**config.mk**
```make
export PLATFORM = asap7
export DESIGN_NAME = maze_mem_arbiter_flat
export DESIGN_NICKNAME = d
export VERILOG_FILES = /design/src/rtl/maze_mem_arbiter_pkg.sv /design/src/rtl/maze_mem_arbiter_if.sv /design/src/rtl/maze_mem_arbiter_rr_pick.sv /design/src/rtl/maze_mem_arbiter.sv /design/src/flat_wrapper.sv
export SDC_FILE = /design/constraint.sdc
export NUM_CORES = 1
export LEC_CHECK = 0
export BUFFER_PORTS_ARGS = -buffer_cell BUFx3_ASAP7_75t_R
export CORE_MARGIN = 1
export CORE_UTILIZATION = 45
export CORNER = BC
export CTS_CLUSTER_DIAMETER = 20
export DETAILED_ROUTE_END_ITERATION = 12
export PLACE_DENSITY = 0.74
export SLEW_MARGIN = 15
export SYNTH_ARGS = -nofsm -noshare
export SYNTH_HDL_FRONTEND = slang
export SYNTH_SLANG_ARGS = --single-unit
```
**constraint.sdc**
```tcl
# times in ps, capacitances in fF
create_clock -name clk -period 220 [get_ports clk]
set_input_delay 33 -clock clk [delete_from_list [all_inputs] [get_ports clk]]
set_output_delay 33 -clock clk [all_outputs]
set_load 5 [all_outputs]
```
**src/rtl/maze_mem_arbiter_pkg.sv**
```systemverilog
// Shared state encoding, geometry and port indices for the maze map memory arbiter.
package maze_pkg;

    localparam int COORD_W = 4;
    localparam int MAP_DIM = 16;

    localparam logic PORT_RAT  = 1'b0;
    localparam logic PORT_HOST = 1'b1;

    typedef enum logic [2:0] {
        ST_IDLE,
        ST_ACCESS,
        ST_RESP,
        ST_CLEAR,
        ST_CDONE
    } arb_state_t;

endpackage

```
**src/rtl/maze_mem_arbiter_if.sv**
```systemverilog
// One requester's access channel into the maze map arbiter.
interface maze_mem_arbiter_if #(
    parameter int COORD_W = maze_pkg::COORD_W
);
    logic               req;
    logic               lock;
    logic [COORD_W-1:0] x;
    logic [COORD_W-1:0] y;
    logic               wr;
    logic               din;
    logic               ack;
    logic               rdata;

    modport master (output req, lock, x, y, wr, din, input ack, rdata);
    modport slave  (input req, lock, x, y, wr, din, output ack, rdata);
endinterface

```
**src/rtl/maze_mem_arbiter_rr_pick.sv**
```systemverilog
// Combinational grant selection: locked owner first (within its hold budget), then round-robin.
module maze_rr_pick
    import maze_pkg::*;
(
    input  logic req0,
    input  logic req1,
    input  logic rr_ptr,
    input  logic owner_valid,
    input  logic owner_id,
    input  logic hold_below_max,
    output logic grant_valid,
    output logic grant_id
);
    logic owner_req;
    logic other_req;
    logic ptr_req;
    logic alt_req;

    always_comb begin
        owner_req   = owner_id ? req1 : req0;
        other_req   = owner_id ? req0 : req1;
        ptr_req     = rr_ptr ? req1 : req0;
        alt_req     = rr_ptr ? req0 : req1;
        grant_valid = req0 | req1;
        grant_id    = PORT_RAT;
        // An exhausted owner keeps the memory only when nobody else is waiting.
        if (owner_valid && owner_req && (hold_below_max || !other_req)) begin
            grant_id = owner_id;
        end else if (ptr_req) begin
            grant_id = rr_ptr;
        end else if (alt_req) begin
            grant_id = ~rr_ptr;
        end
    end
endmodule

```
**src/rtl/maze_mem_arbiter.sv**
```systemverilog
// Arbiter for the shared 16x16 maze map memory: rat solver (p0) vs host loader (p1), plus map clear.
// Optional per-port grant and clear statistics are built when MAZE_ARB_STATS_EN is defined.
module maze_mem_arbiter
    import maze_pkg::*;
#(
    parameter int COORD_W  = maze_pkg::COORD_W,
    parameter int MAX_HOLD = 8
) (
    input  logic               clk,
    input  logic               rst,
    maze_mem_arbiter_if.slave  p0,
    maze_mem_arbiter_if.slave  p1,
    input  logic               clr_req,
    output logic               clr_done,
    output logic [COORD_W-1:0] mem_x,
    output logic [COORD_W-1:0] mem_y,
    output logic               mem_din,
    output logic               mem_rd,
    output logic               mem_wr,
    output logic               mem_rst_map,
    input  logic               mem_dout
`ifdef MAZE_ARB_STATS_EN
    ,
    output logic [15:0]        grant_cnt0,
    output logic [15:0]        grant_cnt1,
    output logic [7:0]         clr_cnt
`endif
);
    // state     | meaning
    // ST_IDLE   | arbitrate: pending clear, then locked owner, then round-robin
    // ST_ACCESS | mem_rd or mem_wr high for one cycle
    // ST_RESP   | ack pulse to the granted port, update rr pointer and lock hold
    // ST_CLEAR  | mem_rst_map high for one cycle
    // ST_CDONE  | clr_done pulse, drop the latched clear and any lock ownership

    localparam int HOLD_W = $clog2(MAX_HOLD + 1);

    arb_state_t          state;
    logic                gnt;
    logic                wr_q;
    logic                rr_ptr;
    logic                owner_valid;
    logic                owner_id;
    logic                clr_pend;
    logic [HOLD_W-1:0]   hold_cnt;
    logic [1:0]          ack_q;
    logic [1:0]          rdata_q;

    logic                grant_valid;
    logic                grant_id;
    logic                hold_below_max;
    logic [COORD_W-1:0]  sel_x;
    logic [COORD_W-1:0]  sel_y;
    logic                sel_wr;
    logic                sel_din;
    logic                lock_sel;

    assign p0.ack   = ack_q[PORT_RAT];
    assign p1.ack   = ack_q[PORT_HOST];
    assign p0.rdata = rdata_q[PORT_RAT];
    assign p1.rdata = rdata_q[PORT_HOST];

    assign hold_below_max = hold_cnt < HOLD_W'(MAX_HOLD);

    always_comb begin
        sel_x    = (grant_id == PORT_HOST) ? p1.x   : p0.x;
        sel_y    = (grant_id == PORT_HOST) ? p1.y   : p0.y;
        sel_wr   = (grant_id == PORT_HOST) ? p1.wr  : p0.wr;
        sel_din  = (grant_id == PORT_HOST) ? p1.din : p0.din;
        lock_sel = (gnt == PORT_HOST) ? p1.lock : p0.lock;
    end

    maze_rr_pick u_pick (
        .req0           (p0.req),
        .req1           (p1.req),
        .rr_ptr         (rr_ptr),
        .owner_valid    (owner_valid),
        .owner_id       (owner_id),
        .hold_below_max (hold_below_max),
        .grant_valid    (grant_valid),
        .grant_id       (grant_id)
    );

    always_ff @(posedge clk) begin
        if (rst) begin
            state       <= ST_IDLE;
            gnt         <= PORT_RAT;
            wr_q        <= 1'b0;
            rr_ptr      <= PORT_RAT;
            owner_valid <= 1'b0;
            owner_id    <= PORT_RAT;
            clr_pend    <= 1'b0;
            hold_cnt    <= '0;
            ack_q       <= '0;
            rdata_q     <= '0;
            clr_done    <= 1'b0;
            mem_x       <= '0;
            mem_y       <= '0;
            mem_din     <= 1'b0;
            mem_rd      <= 1'b0;
            mem_wr      <= 1'b0;
            mem_rst_map <= 1'b0;
`ifdef MAZE_ARB_STATS_EN
            grant_cnt0  <= '0;
            grant_cnt1  <= '0;
            clr_cnt     <= '0;
`endif
        end else begin
            case (state)
                ST_IDLE: begin
                    if (clr_req || clr_pend) begin
                        mem_rst_map <= 1'b1;
                        state       <= ST_CLEAR;
                    end else if (grant_valid) begin
                        gnt     <= grant_id;
                        mem_x   <= sel_x;
                        mem_y   <= sel_y;
                        mem_din <= sel_din;
                        wr_q    <= sel_wr;
                        mem_rd  <= ~sel_wr;
                        mem_wr  <= sel_wr;
                        if (owner_valid && (grant_id != owner_id)) begin
                            hold_cnt <= '0;
                        end
                        state   <= ST_ACCESS;
                    end
                end
                ST_ACCESS: begin
                    mem_rd     <= 1'b0;
                    mem_wr     <= 1'b0;
                    if (!wr_q) begin
                        rdata_q[gnt] <= mem_dout;
                    end
                    ack_q[gnt] <= 1'b1;
                    if (clr_req) begin
                        clr_pend <= 1'b1;
                    end
                    state      <= ST_RESP;
                end
                ST_RESP: begin
                    ack_q  <= '0;
                    rr_ptr <= ~gnt;
                    if (lock_sel) begin
                        owner_valid <= 1'b1;
                        owner_id    <= gnt;
                        if (!owner_valid || (owner_id != gnt)) begin
                            hold_cnt <= HOLD_W'(1);
                        end else if (hold_below_max) begin
                            hold_cnt <= hold_cnt + 1'b1;
                        end
                    end else begin
                        owner_valid <= 1'b0;
                        hold_cnt    <= '0;
                    end
                    if (clr_req) begin
                        clr_pend <= 1'b1;
                    end
`ifdef MAZE_ARB_STATS_EN
                    if (gnt == PORT_RAT) begin
                        if (grant_cnt0 != 16'hFFFF) grant_cnt0 <= grant_cnt0 + 16'd1;
                    end else begin
                        if (grant_cnt1 != 16'hFFFF) grant_cnt1 <= grant_cnt1 + 16'd1;
                    end
`endif
                    state  <= ST_IDLE;
                end
                ST_CLEAR: begin
                    mem_rst_map <= 1'b0;
                    clr_done    <= 1'b1;
                    state       <= ST_CDONE;
                end
                ST_CDONE: begin
                    clr_done    <= 1'b0;
                    clr_pend    <= 1'b0;
                    owner_valid <= 1'b0;
                    hold_cnt    <= '0;
`ifdef MAZE_ARB_STATS_EN
                    if (clr_cnt != 8'hFF) clr_cnt <= clr_cnt + 8'd1;
`endif
                    state       <= ST_IDLE;
                end
                default: state <= ST_IDLE;
            endcase
        end
    end
endmodule

```
**src/flat_wrapper.sv**
```systemverilog
// flat-port wrapper written by rule: the top's interface ports become plain ports
module maze_mem_arbiter_flat import maze_pkg::*;
#(
    parameter int COORD_W  = maze_pkg::COORD_W,
    parameter int MAX_HOLD = 8
)
  (clk, rst, clr_req, clr_done, mem_x, mem_y, mem_din, mem_rd, mem_wr, mem_rst_map, mem_dout, p0_req, p0_lock, p0_x, p0_y, p0_wr, p0_din, p0_ack, p0_rdata, p1_req, p1_lock, p1_x, p1_y, p1_wr, p1_din, p1_ack, p1_rdata);
  maze_mem_arbiter_if #(.COORD_W(COORD_W)) p0_i ();
  maze_mem_arbiter_if #(.COORD_W(COORD_W)) p1_i ();
  input  logic clk;
  input  logic rst;
  input  logic clr_req;
  output logic clr_done;
  output logic [COORD_W-1:0] mem_x;
  output logic [COORD_W-1:0] mem_y;
  output logic mem_din;
  output logic mem_rd;
  output logic mem_wr;
  output logic mem_rst_map;
  input  logic mem_dout;
  input wire logic [$bits(p0_i.req)-1:0] p0_req;
  input wire logic [$bits(p0_i.lock)-1:0] p0_lock;
  input wire logic [$bits(p0_i.x)-1:0] p0_x;
  input wire logic [$bits(p0_i.y)-1:0] p0_y;
  input wire logic [$bits(p0_i.wr)-1:0] p0_wr;
  input wire logic [$bits(p0_i.din)-1:0] p0_din;
  output wire logic [$bits(p0_i.ack)-1:0] p0_ack;
  output wire logic [$bits(p0_i.rdata)-1:0] p0_rdata;
  input wire logic [$bits(p1_i.req)-1:0] p1_req;
  input wire logic [$bits(p1_i.lock)-1:0] p1_lock;
  input wire logic [$bits(p1_i.x)-1:0] p1_x;
  input wire logic [$bits(p1_i.y)-1:0] p1_y;
  input wire logic [$bits(p1_i.wr)-1:0] p1_wr;
  input wire logic [$bits(p1_i.din)-1:0] p1_din;
  output wire logic [$bits(p1_i.ack)-1:0] p1_ack;
  output wire logic [$bits(p1_i.rdata)-1:0] p1_rdata;
  assign p0_i.req = p0_req;
  assign p0_i.lock = p0_lock;
  assign p0_i.x = p0_x;
  assign p0_i.y = p0_y;
  assign p0_i.wr = p0_wr;
  assign p0_i.din = p0_din;
  assign p0_ack = p0_i.ack;
  assign p0_rdata = p0_i.rdata;
  assign p1_i.req = p1_req;
  assign p1_i.lock = p1_lock;
  assign p1_i.x = p1_x;
  assign p1_i.y = p1_y;
  assign p1_i.wr = p1_wr;
  assign p1_i.din = p1_din;
  assign p1_ack = p1_i.ack;
  assign p1_rdata = p1_i.rdata;
  maze_mem_arbiter #(.COORD_W(COORD_W), .MAX_HOLD(MAX_HOLD)) u_core (.clk(clk), .rst(rst), .p0(p0_i), .p1(p1_i), .clr_req(clr_req), .clr_done(clr_done), .mem_x(mem_x), .mem_y(mem_y), .mem_din(mem_din), .mem_rd(mem_rd), .mem_wr(mem_wr), .mem_rst_map(mem_rst_map), .mem_dout(mem_dout));
endmodule
```
* Word-level counts from Yosys, hierarchy flattened
Index checks and enable logic that the tools add are counted.
Operators by class: $add $sub $neg 1, multiply operators 0, div/mod/pow operators 0, $lt $le $gt $ge 3, eq/ne operators 13, shifts and indexed selects 0, mux-type cells 39, bitwise operators 7, reduce and logical (&&, ||, !) cells 25
Operator list (count):
- $mux W4 | 8
- $mux W1 | 18
- $pmux W1 S2 | 6
- $pmux W4 S3 | 1
- $reduce_bool A2 Y1 | 6
- $pmux W3 S3 | 1
- $ne A2 B1 Y1 const B | 4
- $reduce_and A2 Y1 | 4
- $eq A3 B2 Y1 const B | 2
- $mux W3 | 2
- $reduce_and A3 Y1 | 2
- $not A1 Y1 | 5
- $reduce_and A5 Y1 | 1
- $add A4 B1 Y4 const B | 1
- $logic_and A1 B1 Y1 | 4
- $lt A4 B4 Y1 const B | 1
- $ne A4 B4 Y1 const B | 1
- $pmux W2 S2 | 1
- $eq A3 B1 Y1 const B | 1
- $eq A3 B3 Y1 const B | 1
- $logic_not A3 Y1 | 1
- $logic_or A1 B1 Y1 | 3
- $ne A3 B1 Y1 const B | 1
- $reduce_bool A3 Y1 | 1
- 10 further kinds | 12
Storage, ports and cells: flip-flop bits (word level) 30, latch bits 0, RAM bits 0, memory bits (read-only) 0, input port bits 28, word-level logic and storage cells 105, memories 0

* Longest topological paths before layout
Gate-level depths: netlist of run 1.
word-level depth 11, depth in mapped cells 7

* By module
Synthesis of run 1 repeated with hierarchy kept, for this count alone.
Unflattened totals: cells, all modules 198, area, all modules 23.809 µm²
Modules (own cells, without submodules):
- maze_mem_arbiter | times used 1, cells an instance 192, area each 23.313 µm², sequential area each 8.748 µm²
- maze_rr_pick | times used 1, cells an instance 6, area each 0.496 µm², sequential area each 0.000 µm²

* Least setup slack after synthesis of run 1
No wires, ideal clock.
kind reg2reg, start register u_core.state[0], end register u_core.hold_cnt[0], setup time 6.9 ps, arrival 191.9 ps, setup slack 21.1 ps, stages on the path, launching flop included 7, cell sequence DFFHQNx1 -> INVx1 -> OR3x2 -> OR4x1 -> OA211x2 -> OA211x2 -> OA21x2
On the way: longest elaborated chain between the ends 3
RTL lines:
- start, declared | line maze_mem_arbiter.sv:38 | arb_state_t state;
- start signal, assigned | line maze_mem_arbiter.sv:86 | state <= ST_IDLE;
- start signal, assigned | line maze_mem_arbiter.sv:113 | state <= ST_CLEAR;
- start signal, assigned | line maze_mem_arbiter.sv:125 | state <= ST_ACCESS;
- $eq A3 B2 Y1, or another cell as far along | line maze_mem_arbiter.sv:109 | case (state)
- $ne A4 B4 Y1 (no source line), or another cell as far along
- $reduce_and A5 Y1 (no source line)
- end signal, assigned | line maze_mem_arbiter.sv:149 | hold_cnt <= hold_cnt + 1'b1;
- end, declared | line maze_mem_arbiter.sv:45 | logic [HOLD_W-1:0] hold_cnt;
Parallel ways exist; a longest one is shown, timed or not. A chain may end at the register's enable or synchronous reset.

* Final worst setup path of run 1
start register u_core.gnt, end register u_core.hold_cnt[0]
On the way: longest elaborated chain between the ends 5
RTL lines:
- start, declared | line maze_mem_arbiter.sv:39 | logic gnt;
- start signal, assigned | line maze_mem_arbiter.sv:115 | gnt <= grant_id;
- $ne A1 B1 Y1 | line maze_mem_arbiter.sv:146 | if (!owner_valid || (owner_id != gnt)) begin
- $logic_or A1 B1 Y1 | line maze_mem_arbiter.sv:146
- $mux W4 | line maze_mem_arbiter.sv:146
- $mux W4 | line maze_mem_arbiter.sv:143 | if (lock_sel) begin
- $pmux W4 S3 | line maze_mem_arbiter.sv:109
Parallel ways exist; a longest one is shown, timed or not.

==> out/results.ini, run 1 <==
[status]
status=finished clean

[worst_setup_path]
critPathSlowestCell=DFFHQNx1
crit_family=compound AO/OA/AOI/OAI gates
critPathBufInv=0
crit_chain=XNOR2x2, NAND2x1, OR4x1, OA211x2, OA211x2, OA21x2
cp-start-kind=register
critPathMostFrequentCell=OA211x2
endpoint_kind=register
crit_arrival_ps=240
cp.required_ps=257
path_class=reg -> reg
crit_path_max_fanout=6
slowest_delay_ps=56

[sta]
slew_headroom_pct=70.2
slew_viol_final=0
hold_viol=0
rsz0062_at_grt=no
max_freq_mhz=4930
tns_ps=0
tightestPinTransition_ps=95.2
fin_skew_ps=3.62
fin_crit_sh_pct=92.3
min_period_ps=203
postLayoutSetupSlackWorst_ps=17.0
setup_viol=0

[power_and_ir_drop]
ir_drop_v=0.00430
power_density_mw_per_mm2=20100
p_leak_nw=19.4

[floorplan]
num_rows=26
die-area_um2=87.6
die_w_um=9.36
core-area_um2=51.2
start_util_pct=47.6
io_pins=45
die_h_um=9.36

[cells_and_area]
fin_area_um2=30.3
drive_gt1_share_pct=41.9
area_growth_pct=24.5
nNetsFinal=280
diodes=0
final_core_util_pct=59.3

[clock_tree]
insertion_delay_ps=38
clock-sinks=30
cts_setup_buffers=0
cts_hold_buffers=0
path_clk_slew_ps=25
cts_buffer_depth=2
cts_resized=0
cts_tree=done
cts-root-buf=BUFx2
cts-buffers-inserted=5
h-tree-depth=2

[synth]
yosysMostFrequentCell=INVx1
synth_fp_nets=234
syn_area_um2=24.4
synth-seq-cells=30
synthArstFlopShare_pct=0
synthTopCellsByArea=DFFHQNx1 36%, AO21x1 10%, OA211x2 10%
synth_top_area_share_pct=35.9
synthTopCellsByCount=32 x INVx1, 30 x DFFHQNx1, 29 x AO21x1
ys_types=25
ys_seq_area_share_pct=35.9
avgSynthCellArea_um2=0.118
synth_top_area_cell=DFFHQNx1
syn_inst=206
ys_warn_count=1
synth_ff_type=DFFHQNx1

[detailed_routing]
ant_nets=0
viasPerCell=6.54
drt_iter0_drc=57
drcViolationCount=0
dr.pass1.iters=3
wl_per_cell_um=1.65
routed_wl_um=503
vias=1994

[global_route]
grt_max_degree=23
grt_pass1_wl_um=813
grt_pass1_vias=1871
track_usage_pct=7.28
grt-ovfl-total=0

[placed_design]
dpl.hpwl_um=384
place_congestion=0.513
placed_area_um2=29.4
numPortBuffers=44
pre_cts_ws_ps=18.9

[job]
drv_cap=0

[worst_hold_path]
hold_path_class=in -> reg

[final timing paths]
path                                     from                  to  slack, ps  cells after the start
worst min register to register  u_core.mem_wr       u_core.mem_wr         47                      2
worst max-delay path               u_core.gnt  u_core.hold_cnt[0]         17                      6
worst max register to register     u_core.gnt  u_core.hold_cnt[0]         17                      6
worst min-delay path                      rst  u_core.hold_cnt[3]          9                      2
[where the power goes]
group,total (mW),internal (mW),switching (mW)
Clock,0.172,0.0941,0.0777
Sequential,0.241,0.232,0.00921
Combinational,0.196,0.0959,0.100
[metrics by stage]
step / hold slack [ps] / std cells / power, mW
3_3_place_gp: 46.1 / 297 / 0.445
3_5_place_dp: 46.5 / 297 / 0.445
4_1_cts: 8.55 / 305 / 0.609
6_report: 8.82 / 305 / 0.609
2_1_floorplan: 41.1 / 206 / 0.397
5_1_grt: 8.07 / 305 / 0.626
[placed cells by master (no fill, tap or decap), drive strengths merged]
| cell | instances |
|---|---|
| OR3 | 8 |
| XNOR2 | 3 |
| NOR3 | 1 |
| DFFHQN | 30 |
| AO21 | 29 |
| NOR2 | 5 |
| INV | 34 |
| AOI21 | 6 |
| AOI211 | 1 |
| OR2 | 1 |
| OA21 | 11 |
| OAI21 | 2 |
| OR4 | 4 |
| OA211 | 21 |
| NAND2 | 11 |
| AND4 | 1 |
| AND3 | 15 |
| BUF | 60 |
| OA221 | 1 |
| OR5 | 2 |
| AND2 | 5 |
| AO32 | 2 |
[area by class of cell]
cell class / instances / area (um2)
multi-input combinational: 129 / 13.0
tap: 52 / 1.52
inverter: 33 / 1.49
clock inverter: 1 / 0.0729
clock buffer: 7 / 0.831
sequential: 30 / 8.75
timing repair buffer: 53 / 4.64
fill: 315 / 20.8
[state kept, by name, indices dropped and copies added (netlist names)]
| name | flops |
|---|---|
| u_core.rdata_q | 2 |
| u_core.clr_done | 1 |
| u_core.state | 3 |
| u_core.gnt | 1 |
| u_core.mem_din | 1 |
| u_core.mem_rst_map | 1 |
| u_core.wr_q | 1 |
| u_core.owner_valid | 1 |
| u_core.rr_ptr | 1 |
| u_core.hold_cnt | 4 |
| u_core.clr_pend | 1 |
| u_core.mem_y | 4 |
| u_core.ack_q | 2 |
| u_core.mem_wr | 1 |
| u_core.mem_x | 4 |
| u_core.mem_rd | 1 |
| u_core.owner_id | 1 |
[per-layer routing]
| metal | share of wire, % | global-route usage [%] | wire [um] |
|---|---|---|---|
| M7 | 0 | 0 | 0 |
| M6 | 0 | 0 | 0 |
| M5 | 6.6 | 3.33 | 33 |
| M4 | 9.3 | 2.34 | 47 |
| M3 | 46 | 14.0 | 230 |
| M2 | 38 | 15.8 | 191 |
[worst reg2reg max path, stage by stage (launching register included)]
cell and delay, ps:
DFFHQNx1 56, XNOR2x2 27, NAND2x1 9, OR4x1 30, OA211x2 34, OA211x2 29, OA21x2 17
[kinds of logic after synthesis]
kind of cell | share of synthesized area [%]
AO/OA/AOI/OAI | 31.5
AND/OR/NAND/NOR | 20.0
buffers and inverters | 10.6
flip-flops | 35.9
XOR/XNOR | 1.97
(Power assumes the default switching activity.)
==> run 2: changes to the inputs <==
==> constraint.sdc (replaced) <==
# times in ps, capacitances in fF
create_clock -name clk -period 230 [get_ports clk]
set_input_delay 34.5 -clock clk [delete_from_list [all_inputs] [get_ports clk]]
set_output_delay 34.5 -clock clk [all_outputs]
set_load 5 [all_outputs]
==> run 2 against run 1 <==
- sequential power fell by 4%
- combinational power fell by 6%
- clock skew fell by 0.83 ps
- final cell count fell by 0.66%
- critical path type unchanged
- critical endpoint unchanged
==> out/results.ini, run 2 (same netlist as run 1, synthesis figures left out) <==
[sta]
tns_ps=0
max_freq_mhz=4890
setup_viol=0
hold_viol=0
fin_crit_sh_pct=88.9
hold_slack_ps=12.3
slew_viol_final=0
slew_headroom_pct=70.1
tightestPinTransition_ps=95.7
min_period_ps=205
fin_skew_ps=2.80
rsz0062_at_grt=no

[cells_and_area]
fin_area_um2=29.8
nNetsFinal=279
diodes=0
final_common_cell=BUFx3
reg_top3=u_core.hold_cnt x4, u_core.mem_x x4, u_core.mem_y x4
area_growth_pct=22.5
drive_gt1_share_pct=41.4
final_cell_mix=52 x BUFx3, 32 x INVx1, 30 x DFFHQNx1, 29 x AO21x1, 21 x OA211x2

[detailed_routing]
routed_wl_um=495
wl_m4_um=41
ant_nets=0
wl_m3_um=218
vias=1951
dr.pass1.iters=4
drt_iter0_drc=30
top_layer=M5
drcViolationCount=0
wl_per_cell_um=1.63
viasPerCell=6.44
m2_length_um=201

[power_and_ir_drop]
clkPwrFrac_pct=20.0
seq_power_share_pct=44.5
p_comb_share_pct=35.5
sw_frac_of_total_pct=32.2
ir_drop_v=0.00356
p_sw_mw=0.168
power_density_mw_per_mm2=17400
p_leak_nw=18.8
p_int_mw=0.353

[job]
drv_cap=0

[worst_setup_path]
path_class=reg -> reg
slowest_delay_ps=58
cp.required_ps=266
cp-start-kind=register
crit_chain=INVx4, OR3x2, OR4x1, OA211x2, OA211x2, OA21x2
r2r-start=u_core.state[2]
crit_path_max_fanout=6
crit_family=compound AO/OA/AOI/OAI gates
critPathMostFrequentCell=OA211x2
endpoint_kind=register
crit_arrival_ps=240
critPathLaunch=u_core.state[2]
critPathBufInv=1
critPathSlowestCell=DFFHQNx1

[floorplan]
die-area_um2=87.6
die_w_um=9.36
num_rows=26
die_h_um=9.36
core-area_um2=51.2
start_util_pct=47.6
io_pins=45

[global_route]
grt_pass1_wl_um=796
track_usage_pct=7.10
grt-ovfl-total=0
grt_max_degree=23
grt_pass1_vias=1746

[worst_hold_path]
hold_path.startpoint=rst
hold_path_class=in -> reg

[clock_tree]
cts_setup_buffers=0
cts_tree=done
path_clk_slew_ps=20
cts-buffers-inserted=5
clock-sinks=30
cts-root-buf=BUFx2
cts_buffer_depth=2
cts_resized=0
h-tree-depth=2
cts_hold_buffers=0
insertion_delay_ps=36

[status]
status=finished clean

[placed_design]
placed_area_um2=29.3
dpl.hpwl_um=378
place_congestion=0.512
numPortBuffers=44

run 2: cell count changes in the layout (fill, tap and decap cells not counted):
cell | previous run | this run
INVx3 | 1 | 0
BUFx12 | 2 | 0
BUFx2 | 5 | 7
BUFx3 | 53 | 52
run 2: metal layers:
layer	up-vias	global-route usage [%]
M7	-	0
M1	800	-
M6	0	0
M5	0	3.38
M3	117	12.6
M4	35	2.72
M2	999	16.2
run 2: path summary, 6_finish.rpt:
check | end | slack, ps | cells after the start
max | u_core.hold_cnt[0] | 25 | 6
min | u_core.hold_cnt[2] | 12 | 2
max reg2reg | u_core.hold_cnt[0] | 25 | 6
min reg2reg | u_core.mem_rd | 46 | 2
run 2: area by class of cell:
class / count / area [um2]
fillers: 296 / 21.3
multi-input cells: 129 / 13.0
flip-flops and latches: 30 / 8.75
repair buffers: 52 / 4.55
well taps: 52 / 1.52
inverters: 33 / 1.49
clock buffers: 7 / 0.510
run 2: metrics by stage:
| stage | instances | utilization (%) | setup WS [ps] | power, mW |
|---|---|---|---|---|
| 2_1_floorplan | 206 | - | 31.1 | 0.379 |
| 6_report | 303 | 58.3 | 25.5 | 0.521 |
| 4_1_cts | 303 | 58.3 | 26.6 | 0.523 |
| 3_5_place_dp | 296 | 57.3 | 23.6 | 0.424 |
| 5_1_grt | 303 | 58.3 | 23.6 | 0.537 |
| 3_3_place_gp | 296 | 57.3 | 27.1 | 0.424 |
run 2: power groups by stage:
stage,clock (mW),combinational (mW),sequential [mW]
final,0.104,0.185,0.232
after global routing,0.112,0.192,0.232
after CTS,0.106,0.186,0.232
after detailed placement,0,0.185,0.239
after global placement,0,0.185,0.239
after floorplan,0,0.143,0.237
==> run 3: changes to the inputs <==
--- a/config.mk
+++ b/config.mk
@@ -11,7 +11,7 @@
 export CORNER = BC
 export CTS_CLUSTER_DIAMETER = 20
 export DETAILED_ROUTE_END_ITERATION = 12
-export PLACE_DENSITY = 0.74
+export PLACE_DENSITY = 0.72
 export SLEW_MARGIN = 15
 export SYNTH_ARGS = -nofsm -noshare
 export SYNTH_HDL_FRONTEND = slang
==> run 3 against run 2 <==
- final cell count is 0.33% lower
- setup slack improved by 0.76 ps
- via count fell by 1.1%
- core utilization shrank 0.17 points
- register-to-register slack about the same
- first-iteration DRC count grew 63%
- die area is the same
- largest cell class unchanged
==> out/results.ini, run 3 (same netlist as run 1, synthesis figures left out) <==
[sta]
slew_headroom_pct=69.8
hold_viol=0
postLayoutSetupSlackWorst_ps=26.3
fin_skew_ps=2.80
fin_crit_sh_pct=88.6
max_freq_mhz=4910
setup_viol=0
rsz0062_at_grt=no
tns_ps=0
min_period_ps=204
tightestPinTransition_ps=96.5
slew_viol_final=0

[worst_setup_path]
critPathMostFrequentCell=OA211x2
crit_family=compound AO/OA/AOI/OAI gates
slowest_delay_ps=58
crit_chain=INVx4, OR3x2, OR4x1, OA211x2, OA211x2, OA21x2
critPathBufInv=1
endpoint_kind=register
cp.required_ps=267
path_class=reg -> reg
crit_arrival_ps=241
critPathSlowestCell=DFFHQNx1
crit_path_max_fanout=6
cp-start-kind=register

[detailed_routing]
vias=1930
dr.pass1.iters=4
m2_length_um=197
drt_iter0_drc=49
ant_nets=0
wl_m3_um=208
wl_per_cell_um=1.61
wl_m4_um=46
viasPerCell=6.39
routed_wl_um=486
drcViolationCount=0

[cells_and_area]
diodes=0
fin_area_um2=29.8
area_growth_pct=22.1
reg_top3=u_core.hold_cnt x4, u_core.mem_x x4, u_core.mem_y x4
final_cell_mix=51 x BUFx3, 32 x INVx1, 30 x DFFHQNx1, 29 x AO21x1, 21 x OA211x2
nNetsFinal=278
drive_gt1_share_pct=41.2
final_common_cell=BUFx3

[floorplan]
core-area_um2=51.2
die_w_um=9.36
die-area_um2=87.6
num_rows=26
io_pins=45
start_util_pct=47.6
die_h_um=9.36

[power_and_ir_drop]
seq_power_share_pct=44.5
ir_drop_v=0.00305
p_sw_mw=0.167
clkPwrFrac_pct=20.2
p_leak_nw=18.8
power_density_mw_per_mm2=17500
p_int_mw=0.352
sw_frac_of_total_pct=32.2
p_comb_share_pct=35.3

[clock_tree]
cts_resized=0
cts_setup_buffers=0
clock-sinks=30
insertion_delay_ps=37
h-tree-depth=2
cts_buffer_depth=2
cts_tree=done
cts-root-buf=BUFx2
cts_hold_buffers=0
path_clk_slew_ps=20
cts-buffers-inserted=5

[global_route]
grt_pass1_vias=1844
track_usage_pct=7.17
grt-ovfl-total=0
grt_max_degree=23
grt_pass1_wl_um=794

[placed_design]
pre_cts_ws_ps=24.2
numPortBuffers=44
dpl.hpwl_um=369
place_congestion=0.515
placed_area_um2=29.2

[worst_hold_path]
hold_path_class=in -> reg

[status]
status=finished clean

[job]
drv_cap=0

==> run 3: metal layers <==
metal	share of wire [%]	global-route usage, %	up-vias
M1	-	-	798
M3	43	12.9	115
M7	0	0	-
M2	41	15.7	984
M6	0	0	0
M4	9.5	3.56	33
M5	7.0	3.18	0
==> run 3: power by group through the flow <==
stage | logic [mW] | clock network [mW] | registers, mW
2_1_floorplan | 0.143 | 0 | 0.237
3_3_place_gp | 0.184 | 0 | 0.239
3_5_place_dp | 0.184 | 0 | 0.239
4_1_cts | 0.184 | 0.107 | 0.231
5_1_grt | 0.191 | 0.113 | 0.232
6_report | 0.183 | 0.105 | 0.231
==> run 3: per-stage QoR <==
stage,hold WS (ps),power (mW),util (%),cells
2_1_floorplan,42.6,0.379,-,206
3_3_place_gp,46.1,0.423,57.2,295
3_5_place_dp,46.2,0.423,57.2,295
4_1_cts,9.78,0.522,58.1,302
5_1_grt,8.54,0.536,58.1,302
6_report,9.85,0.520,58.1,302
==> run 3: path summary, 6_finish.rpt <==
path         slack, ps                 end       startpoint  cells after the start
max reg2reg         26  u_core.hold_cnt[0]  u_core.state[2]                      6
min                 10  u_core.hold_cnt[3]              rst                      2
max                 26  u_core.hold_cnt[0]  u_core.state[2]                      6
min reg2reg         46       u_core.mem_rd    u_core.mem_rd                      2
==> run 3: area by class of cell <==
| cell class | instances | area, um2 |
|---|---|---|
| clock buffers | 7 | 0.510 |
| flip-flops and latches | 30 | 8.75 |
| multi-input cells | 129 | 13.0 |
| inverters | 33 | 1.49 |
| well taps | 52 | 1.52 |
| repair buffers | 51 | 4.46 |
| fillers | 287 | 21.4 |
